### src/rtl/dmux_n_reg.sv
// Registered 1-to-N demultiplexer with a one-entry valid/ready holding register per channel,
// broadcast mode, and a saturating counter of words dropped for an out-of-range select.
module dmux_n_reg #(
  parameter int unsigned WIDTH    = 16,
  parameter int unsigned SEL_W    = 3,
  parameter int unsigned CHANNELS = 8,
  parameter int unsigned DROP_W   = 8
) (
  input  logic                        clk,
  input  logic                        rst,
  input  logic [WIDTH-1:0]            din,
  input  logic [SEL_W-1:0]            sel,
  input  logic                        bcast,
  input  logic                        in_valid,
  output logic                        in_ready,
  output logic [CHANNELS*WIDTH-1:0]   out_data,
  output logic [CHANNELS-1:0]         out_valid,
  input  logic [CHANNELS-1:0]         out_ready,
  output logic [DROP_W-1:0]           drop_cnt
);

  logic [WIDTH-1:0]    data_q [CHANNELS];
  logic [WIDTH-1:0]    data_d [CHANNELS];
  logic [CHANNELS-1:0] valid_q, valid_d;
  logic [DROP_W-1:0]   drop_cnt_q, drop_cnt_d;

  logic [CHANNELS-1:0] free;
  logic [CHANNELS-1:0] sel_hit;
  logic [CHANNELS-1:0] load;
  logic                sel_in_range;
  logic                accept;

  // Decoding sel against each channel index avoids indexing past CHANNELS when sel is out of range.
  always_comb begin
    free    = '0;
    sel_hit = '0;
    for (int unsigned i = 0; i < CHANNELS; i++) begin
      free[i]    = !valid_q[i] || out_ready[i];
      sel_hit[i] = (sel == SEL_W'(i));
    end
    sel_in_range = |sel_hit;
  end

  always_comb begin
    in_ready = 1'b1;
    if (bcast)
      in_ready = &free;
    else if (sel_in_range)
      in_ready = |(free & sel_hit);
  end

  assign accept = in_valid && in_ready;

  always_comb begin
    load = '0;
    if (accept)
      load = bcast ? '1 : sel_hit;
  end

  always_comb begin
    valid_d    = valid_q & ~out_ready;
    drop_cnt_d = drop_cnt_q;
    for (int unsigned i = 0; i < CHANNELS; i++) begin
      data_d[i] = data_q[i];
      if (load[i]) begin
        data_d[i]  = din;
        valid_d[i] = 1'b1;
      end
    end
    if (accept && !bcast && !sel_in_range && (drop_cnt_q != '1))
      drop_cnt_d = drop_cnt_q + 1'b1;
  end

  always_ff @(posedge clk) begin
    if (rst) begin
      valid_q    <= '0;
      drop_cnt_q <= '0;
      for (int unsigned i = 0; i < CHANNELS; i++)
        data_q[i] <= '0;
    end else begin
      valid_q    <= valid_d;
      drop_cnt_q <= drop_cnt_d;
      for (int unsigned i = 0; i < CHANNELS; i++)
        data_q[i] <= data_d[i];
    end
  end

  always_comb begin
    out_data = '0;
    for (int unsigned i = 0; i < CHANNELS; i++)
      out_data[i*WIDTH +: WIDTH] = data_q[i];
  end

  assign out_valid = valid_q;
  assign drop_cnt  = drop_cnt_q;

endmodule

### config.mk
export PLATFORM = asap7
export DESIGN_NAME = dmux_n_reg
export DESIGN_NICKNAME = d
export VERILOG_FILES = /design/src/rtl/dmux_n_reg.sv
export SDC_FILE = /design/constraint.sdc
export NUM_CORES = 1
export LEC_CHECK = 0
export BUFFER_PORTS_ARGS = -buffer_cell BUFx2_ASAP7_75t_R
export CAP_MARGIN = 40
export CELL_PAD_IN_SITES_DETAIL_PLACEMENT = 1
export CELL_PAD_IN_SITES_GLOBAL_PLACEMENT = 2
export CORE_MARGIN = 1
export CORE_UTILIZATION = 35
export CORNER = TC
export DETAILED_ROUTE_END_ITERATION = 10
export PLACE_DENSITY = 0.79
export SYNTH_ARGS = -nofsm -noshare
export SYNTH_HDL_FRONTEND = slang
export SYNTH_SLANG_ARGS = --single-unit
export TNS_END_PERCENT = 5
### constraint.sdc
# times in ps, capacitances in fF
create_clock -name clk -period 327 [get_ports clk]
set_clock_uncertainty 5 [all_clocks]
set_input_delay 49.05 -clock clk [delete_from_list [all_inputs] [get_ports clk]]
set_output_delay 49.05 -clock clk [all_outputs]
set_load 2 [all_outputs]
======== After elaboration in Yosys (flattened, before gate mapping) ========
Memory sizes are Yosys's and may differ from the RTL's.
Cells that the tools add are included.
Widths: inputs -> output; s select.
word-level totals
  input port bits ......................... 31
  logic and storage cells ................. 80
  memories ................................ 1
  bits in writable memories ............... 128
  output and inout port bits .............. 145
  bits in registers ....................... 16
memory list
  memory  words  bits a word  read ports  clocked after Yosys merged registers in  write ports  RTL line  source
  data_q  8      16           8           0                                        8            22        logic [WIDTH-1:0] data_q [CHANNELS];
cells by class
  reductions and logical operators ........ 26
  bitwise gates (word level) .............. 11
  $add $sub $neg .......................... 1
  mux-type cells .......................... 31
  equal/unequal tests ..................... 8
operators by type and width
  operator             number
  $mux 16              16
  $and 8x8->8          2
  $mux 8               2
  $reduce_or 8->1      2
  $mux 1               13
  $eq 3x3->1 const B   4
  $logic_not 1->1      10
  $add 8x1->8 const B  1
  $logic_or 1x1->1     8
  $ne 8x8->1 const B   1
  $not 8->8            1
  $or 1x1->1           8
  $reduce_and 8->1     1
  $eq 3x2->1 const B   2
  $logic_and 1x1->1    4
  $eq 3x1->1 const B   1
  $logic_not 3->1      1

======== Logic depth before layout (Yosys ltp) ========
Gate-level depths: netlist (run 1).
  word-level depth ........................ 10
  gate-level depth with buffers ........... 10
  gate-level depth less buffers ........... 6

======== Least setup slack after synthesis (run 1) ========
OpenSTA, ideal clock, no wires.
  path kind ............................... register -> register
  start point ............................. register valid_q[5], in the netlist out_valid[5]
  end point ............................... memory data_q[7][6], in the netlist data_q[0][118]
  clock period less this slack ............ 314.8 ps
  cell stages (with the launch flop) ...... 10
  setup time .............................. 20.6 ps
  data arrival time ....................... 289.3 ps
  buffers on the path ..................... 3
  required time ........................... 301.4 ps
  slack ................................... 12.2 ps
  path through ............................ DFFHQNx1 NOR2x1 OR4x1 OR4x1 OR3x1 BUFx6f AO21x1 BUFx6f BUFx12f AOI221x1
RTL lines
  what                    RTL line  source
  start, declared         24        logic [CHANNELS-1:0] valid_q, valid_d;
  start signal, assigned  81        valid_q <= valid_d;
  end, declared           22

======== Final worst setup path (run 1) ========
  start point ............................. register valid_q[3], in the netlist out_valid[3]
  end point ............................... output port in_ready
between the ends
  longest elaborated chain between the ends .. 6
  elaborated cells between the ends (all ways) .. 7
  classes of those cells .................. mux: 2; bitwise: 1; reduce/logical: 4
RTL lines
  what                RTL line  source
  $logic_not 1->1 *   38        free[i] = !valid_q[i] || out_ready[i];
  $logic_or 1x1->1 *  38
  $and 8x8->8         49        in_ready = |(free & sel_hit);
  $reduce_or 8->1     49
  $mux 1              48        else if (sel_in_range)
  $mux 1 *            46        if (bcast)
  end, declared       15        output logic in_ready,
Mark *: on every way between the ends. The rest lies on a longest branch, timed or not.

==> results.tsv, run 1 <==
metric	value	unit
outcome	complete, but fails checks	
failing checks	setup timing	
via count	6796	
RSZ-0062 raised after global routing	true	
max incr delay on CP	59	ps
Final Worst Setup Slack	-26.7	ps
WS Path Type	flop to output port	
Remaining DRCs	0	
critical path's slowest cell	DFFHQNx1	
final antenna-violating net count	0	
Pleak	93.2	nW
VDD IR max	3.02	mV
Worst-path clk slew	16	ps
DIE WIDTH	18.9	um
net switching power of the design	0.420	mW
Synth-to-Final Area Change	16.9	%
Die Y	18.9	um
ys flop type	DFFHQNx1	
diodes inserted	0	
leading cell type in the layout, fill and taps excluded	BUFx2	
DP HPWL	1770	um
routability congestion estimate	0.529	
TNS Setup	-2311	ps
Port Buffer Count	167	
power share of the combinational group	19.6	%
global-route usage over all layers	8.69	%
CP Launch Type	flop	
vias in the first global route	6392	
Critical Path RT	273	ps
Die ar.	358	um2
wire length on M2	1080	um
WL/cell	2.65	um
Net Sw Frac	30.3	%
M3 wire len	1270	um
final hold slack	4.49	ps
Worst Setup End Kind	output port	
Via density	6.92	
iteration count of the initial detailed-routing pass	4	
sequential-to-total area share from yosys stat	39.6	%
Starting DRT DRC Count	141	
Final Max Slew Viols	0	
clock power share	37.9	%
Flop pwr share	42.5	%
Clock Sinks	136	
Post-synth ARST share	0	%
TritonCTS buffer count	17	
Syn Std Cell Area	100	um2
max-cap violation count	0	
fmax	2830	MHz
WL final	2610	um
Crit path max-delay family	simple AND/OR/NAND/NOR gates	
WP buf/inv	2	
most frequent cells in the layout	176 x BUFx2, 141 x INVx1, 136 x DFFHQNx1	
crit path DAT	300	ps
Post-Route Utilization	41.6	%
clock period minus final worst setup slack	354	ps
Synth Register Bits	136	
TritonCTS clock tree	done	
initial core utilization	35.5	%
worst path cell trace	NOR2x1, OR4x1, OR4x1, BUFx3, NAND2x1, BUFx3	
placed cells	931	
Int Pwr	0.965	mW
share of cells above drive strength 1	31.6	%
M4 routed wirelength	139	um
Synth Instances	684	
synthesized area per cell	0.147	um2
Final nets	876	
Warnings, synthesis	1	
clock insertion delay at the later pin of the skew report	84	ps
CTS Root Cell	BUFx4	
total gr overflow	0	
first-pass GRT wire length	3780	um
Crit Path Max Fanout	3	
HP Class	primary input to flop	
fin crit share	108	%
pwr/cell area	11800	nW/um2
Final Instance Count excl. Fillers	982	
worst relative slew slack	56.7	%
Core Area	282	um2
clock tree buffer depth	2	
CTS HTree Levels	4	
largest net degree at the start of global routing	47	
cell row count	62	
Hold Fails Final Rpt	0	
Yosys cell types	21	
Final Setup Violations	135	
Slew @ Worst Pin	139	ps
IO Pins	176	
==> power groups by stage <==
stage | sequential [mW] | combinational [mW] | clock, mW
after floorplan | 0.598 | 0.221 | 0
after global routing | 0.590 | 0.287 | 0.546
after CTS | 0.589 | 0.269 | 0.531
after detailed placement | 0.604 | 0.264 | 0
after global placement | 0.605 | 0.262 | 0
final | 0.588 | 0.272 | 0.525
==> synth_stat cells (4+ instances only) <==
cell | n | share of area, %
INVx1 | 141 | 6.2
DFFHQNx1 | 136 | 40
NOR2x1 | 135 | 12
AOI221x1 | 128 | 26
BUFx2 | 50 | 3.6
BUFx12f | 19 | 5.0
BUFx6f | 12 | 1.7
AO21x1 | 10 | 0.87
AOI21x1 | 9 | 1.0
OR2x2 | 9 | 0.79
NAND2x1 | 7 | 0.61
OR3x1 | 6 | 0.52
BUFx3 | 5 | 0.44
OA21x2 | 4 | 0.41
OR4x1 | 4 | 0.41
==> state kept, by name, indices dropped and copies added (netlist names) <==
| signal | cells |
|---|---|
| data_q | 128 |
| out_valid | 8 |
==> area by class of cell <==
class | instances | area (um2)
inverter | 141 | 6.17
timing repair buffer | 221 | 18.2
multi-input combinational | 320 | 43.6
sequential | 136 | 39.7
clock inverter | 9 | 1.14
tie | 8 | 0.350
fill | 1684 | 165
tap | 124 | 3.62
clock buffer | 23 | 4.52
==> final timing paths <==
check                                  start                    endpoint  slack [ps]  cells after the start
setup / recovery     out_valid[3]$_SDFF_PP0_                    in_ready         -27                      6
hold / removal                  out_ready[4]     out_valid[4]$_SDFF_PP0_           4                      4
setup reg to reg     out_valid[3]$_SDFF_PP0_  data_q[0][94]$_SDFFE_PP0P_         -24                      8
hold reg to reg   data_q[0][60]$_SDFFE_PP0P_  data_q[0][60]$_SDFFE_PP0P_          55                      1
==> metrics by stage <==
| step | power [mW] | cell area [um2] | setup WS [ps] |
|---|---|---|---|
| finish | 1.38 | 117 | -26.7 |
| global placement | 0.868 | 109 | -10.2 |
| floorplan | 0.819 | 101 | 12.2 |
| detailed placement | 0.868 | 109 | -17.3 |
| CTS | 1.39 | 116 | -29.7 |
| global route | 1.42 | 117 | -35.8 |
==> per-layer routing <==
layer  part of all wire [%]  up-vias  track usage (%)
M5                      4.2        0             2.96
M2                       42     3776             19.5
M4                      5.3      124             2.48
M6                        0        0                0
M1                        -     2577                -
M3                       49      319             17.4
M7                        0        -                0
==> cell families after synthesis <==
kind of cell	Yosys count	share of synthesized area [%]
AO/OA/AOI/OAI	151	28.4
buffers and inverters	227	16.9
flip-flops	136	39.6
other	1	0.0436
AND/OR/NAND/NOR	169	15.0
==> what timing repair did <==
item,in CTS,in global routing
pin swaps,4,16
hold buffers,8,2
setup buffers,2,4
gates cloned,0,3
gates resized for setup,6,7
setup endpoints to repair,131,125
endpoints found under the hold margin,8,2
==> worst register-to-register path: stages (launching register included) <==
cell and delay (ps):
DFFHQNx1 59, NOR2x1 22, OR4x1 40, OR4x1 41, BUFx3 21, OR3x2 42, NAND2x2 36, BUFx10 45
AOI221x1 28
Power figures use the tool's default switching activity.
==> run 2: changes to the inputs <==
--- a/config.mk
+++ b/config.mk
@@ -14,6 +14,7 @@
 export CORNER = TC
 export DETAILED_ROUTE_END_ITERATION = 10
 export PLACE_DENSITY = 0.79
+export RECOVER_POWER = 100
 export SYNTH_ARGS = -nofsm -noshare
 export SYNTH_HDL_FRONTEND = slang
 export SYNTH_SLANG_ARGS = --single-unit
==> results.tsv, run 2 (same netlist as run 1, synthesis figures left out) <==
metric	value	unit
M3 wire len	1270	um
flop-to-flop setup slack	-24	ps
Worst-path clk slew	16	ps
max-cap violation count	0	
Port Buffer Count	167	
Final nets	876	
Starting DRT DRC Count	141	
Synth-to-Final Area Change	16.9	%
Final Worst Setup Slack	-26.7	ps
Post-Route Utilization	41.5	%
largest net degree at the start of global routing	47	
clock insertion delay at the later pin of the skew report	84	ps
iteration count of the initial detailed-routing pass	4	
vias in the first global route	6392	
WL/cell	2.65	um
DP HPWL	1770	um
Core Area	282	um2
Remaining DRCs	0	
diodes inserted	0	
clock tree buffer depth	2	
CTS Root Cell	BUFx4	
total power	1.38	mW
HP Class	primary input to flop	
most flop-heavy register	data_q	
routability congestion estimate	0.529	
first-pass GRT wire length	3780	um
Worst Setup EP	in_ready	
initial core utilization	35.5	%
VDD IR max	3.02	mV
Final Instance Area	117	um2
Worst Setup End Kind	output port	
FILL cells	1686	
max incr delay on CP	59	ps
failing checks	setup timing	
CP Launch Type	flop	
Area after DPL	109	um2
total gr overflow	0	
WL final	2610	um
Final Max Slew Viols	0	
CTS HTree Levels	4	
worst path cell trace	NOR2x1, OR4x1, OR4x1, BUFx3, NAND2x1, BUFx3	
Slew @ Worst Pin	139	ps
Reg2Reg Depth	8	
Die ar.	358	um2
cell row count	62	
RSZ-0062 raised after global routing	true	
Final Setup Violations	135	
global-route usage over all layers	8.69	%
WS Path Type	flop to output port	
Via density	6.92	
Die Y	18.9	um
TritonCTS buffer count	17	
r2r startpoint	out_valid[3]$_SDFF_PP0_	
Clock Sinks	136	
Worst R2R End	data_q[0][94]$_SDFFE_PP0P_	
Critical Path RT	273	ps
most frequent cells in the layout	178 x BUFx2, 141 x INVx1, 136 x DFFHQNx1	
clock period minus final worst setup slack	354	ps
pwr/cell area	11800	nW/um2
Setup crit start	out_valid[3]$_SDFF_PP0_	
register area	39.7	um2
fmax	2830	MHz
Pleak	93.1	nW
outcome	complete, but fails checks	
final antenna-violating net count	0	
critical path's slowest cell	DFFHQNx1	
M4 routed wirelength	139	um
TritonCTS clock tree	done	
crit path DAT	300	ps
Hold Fails Final Rpt	0	
max reg flops	128	
worst relative slew slack	56.7	%
Post-Place Worst Slack	-17.3	ps
fin crit share	108	%
leading cell type in the layout, fill and taps excluded	BUFx2	
DIE WIDTH	18.9	um
Crit Path Max Fanout	3	
wire length on M2	1080	um
via count	6796	
hold path depth	4	
share of cells above drive strength 1	31.6	%
TNS Setup	-2311	ps
multi-input logic area	43.6	um2
IO Pins	176	
==> run 2: cell types whose count changed in the layout (fill, tap and decap cells not counted) <==
cell / previous run / this run
BUFx2: 176 / 178
BUFx3: 27 / 25
==> run 2: worst min path at each step <==
stage,from,end,slack [ps]
floorplan,data_q[0][41]$_SDFFE_PP0P_,data_q[0][41]$_SDFFE_PP0P_,54
global placement,data_q[0][87]$_SDFFE_PP0P_,data_q[0][87]$_SDFFE_PP0P_,56
detailed placement,data_q[0][18]$_SDFFE_PP0P_,data_q[0][18]$_SDFFE_PP0P_,56
CTS,out_ready[4],out_valid[4]$_SDFF_PP0_,0.5
global route,out_ready[4],out_valid[4]$_SDFF_PP0_,0.3
finish,out_ready[4],out_valid[4]$_SDFF_PP0_,4
==> run 2: power by group <==
part	leakage [nW]	internal [mW]	switching [mW]
clock	7.87	0.300	0.224
sequential	30.4	0.558	0.0306
combinational	54.8	0.107	0.165
==> run 2: layout make-up <==
class	instances	area share [%]
clock buffer	23	3.86
clock inverter	9	0.971
inverter	141	5.26
multi-input combinational	320	37.2
sequential	136	33.8
tap	124	3.09
tie	8	0.299
timing repair buffer	221	15.5
==> run 2: per-layer routing <==
layer,vias up,share of wire (%),GRT usage [%]
M3,319,49,17.4
M1,2577,-,-
M6,0,0,0
M4,124,5.3,2.48
M2,3776,42,19.5
M5,0,4.2,2.96
M7,-,0,0
==> run 2: worst max-delay path: cells and delay by family (launching register included) <==
kind | cells | cell delay [ps]
AND/OR/NAND/NOR | 4 | 113
flip-flops | 1 | 59
buffers and inverters | 2 | 42
==> run 2: metrics by stage <==
stage               hold WS (ps)  cells
floorplan                   53.7    691
CTS                        0.533    973
global placement            55.8    931
detailed placement          55.6    931
finish                      4.49    982
global route               0.314    982
==> run 2: repair_timing <==
item / CTS / global route
hold buffers: 8 / 2
gates resized for setup: 6 / 7
pin swaps: 4 / 16
setup buffers: 2 / 4
endpoints found under the setup margin: 131 / 125
cloned: 0 / 3
endpoints found under the hold margin: 8 / 2
==> run 3: changes to the inputs <==
--- a/config.mk
+++ b/config.mk
@@ -15,6 +15,7 @@
 export DETAILED_ROUTE_END_ITERATION = 10
 export PLACE_DENSITY = 0.79
 export RECOVER_POWER = 100
+export REMOVE_ABC_BUFFERS = 1
 export SYNTH_ARGS = -nofsm -noshare
 export SYNTH_HDL_FRONTEND = slang
 export SYNTH_SLANG_ARGS = --single-unit
==> results.tsv, run 3 (same netlist as run 1, synthesis figures left out) <==
metric	value	unit
outcome	complete, but fails checks	
failing checks	setup timing	
worst relative slew slack	58.4	%
Crit Path Max Fanout	2	
FILL cells	1714	
Clock Sinks	136	
VDD IR max	3.45	mV
multi-input logic area	43.7	um2
WS Path Type	flop to output port	
Pleak	95.9	nW
via count	6773	
Area after DPL	110	um2
WL final	2540	um
WP buf/inv	2	
max reg flops	128	
Final nets	881	
RSZ-0062 raised after global routing	true	
most flop-heavy register	data_q	
Final Setup Violations	123	
TritonCTS buffer count	17	
Port Buffer Count	167	
DIE WIDTH	18.9	um
Crit path max-delay family	simple AND/OR/NAND/NOR gates	
Final Instance Area	118	um2
leading cell type in the layout, fill and taps excluded	BUFx2	
placed cells	936	
DP HPWL	1720	um
share of cells above drive strength 1	32.0	%
Synth-to-Final Area Change	18.1	%
Critical Path RT	273	ps
Post-Place Worst Slack	-19.6	ps
critical path's slowest cell	DFFHQNx1	
Starting DRT DRC Count	62	
flop-to-flop setup slack	-12	ps
Hold Fails Final Rpt	0	
fmax	2860	MHz
global-route usage over all layers	8.50	%
final antenna-violating net count	0	
pwr/cell area	11800	nW/um2
max-cap violation count	0	
routability congestion estimate	0.551	
final hold slack	4.06	ps
worst path cell trace	NOR2x1, OR4x1, OR4x1, BUFx3, NAND2x2, BUFx3	
Post-Route Utilization	42.0	%
crit path DAT	295	ps
TritonCTS clock tree	done	
initial core utilization	35.5	%
clock tree buffer depth	2	
Remaining DRCs	0	
Via density	6.86	
vias in the first global route	6458	
Final Instance Count excl. Fillers	987	
Die ar.	358	um2
total power	1.39	mW
Worst Setup End Kind	output port	
most frequent cells in the layout	179 x BUFx2, 141 x INVx1, 136 x DFFHQNx1	
iteration count of the initial detailed-routing pass	4	
clock insertion delay at the later pin of the skew report	84	ps
HP Class	primary input to flop	
Worst-path clk slew	16	ps
Die Y	18.9	um
Final Worst Setup Slack	-22.2	ps
register area	39.7	um2
IO Pins	176	
Slew @ Worst Pin	133	ps
Final Max Slew Viols	0	
cell row count	62	
TNS Setup	-881	ps
CTS HTree Levels	4	
max incr delay on CP	57	ps
largest net degree at the start of global routing	44	
clock period minus final worst setup slack	349	ps
fin crit share	107	%
total gr overflow	0	
CTS Root Cell	BUFx4	
WL/cell	2.57	um
first-pass GRT wire length	3740	um
Core Area	282	um2
CP Launch Type	flop	
diodes inserted	0	
==> run 3: what timing repair did <==
| action | in CTS | in global routing |
|---|---|---|
| endpoints found under the hold margin | 8 | 0 |
| gates cloned | 0 | 4 |
| gates resized for setup | 5 | 8 |
| pin swaps | 9 | 15 |
| endpoints found under the setup margin | 128 | 126 |
| setup buffers | 1 | 6 |
| hold buffers | 8 | 0 |
==> run 3: metal layers <==
layer	routed length [um]	up-vias	global-route usage (%)
M1	-	2589	-
M5	71	0	2.17
M2	1160	3753	21.1
M6	0	0	0
M7	0	-	0
M3	1130	338	15.4
M4	173	93	3.18
==> run 3: area by class of cell <==
| type | instances | share of cell area (%) |
|---|---|---|
| tie cells | 8 | 0.296 |
| well taps | 124 | 3.06 |
| clock buffers | 24 | 4.00 |
| multi-input cells | 321 | 36.9 |
| flip-flops and latches | 136 | 33.5 |
| repair buffers | 225 | 16.4 |
| inverters | 141 | 5.21 |
| clock inverters | 8 | 0.579 |
==> run 3: power breakdown <==
group          internal (mW)  total, mW  switching, mW
Clock                  0.310      0.523          0.213
Sequential             0.558      0.589         0.0303
Combinational          0.116      0.283          0.167
==> run 3: tightest hold or removal path: stages <==
cell and delay, ps:
BUFx2 13, BUFx2 17, OR2x2 18, AOI21x1 9
==> run 3: final timing paths <==
path	cells after the start	endpoint	start
hold reg to reg	1	data_q[0][0]$_SDFFE_PP0P_	data_q[0][0]$_SDFFE_PP0P_
setup / recovery	6	in_ready	out_valid[5]$_SDFF_PP0_
setup reg to reg	9	data_q[0][56]$_SDFFE_PP0P_	out_valid[5]$_SDFF_PP0_
hold / removal	4	out_valid[3]$_SDFF_PP0_	out_ready[3]
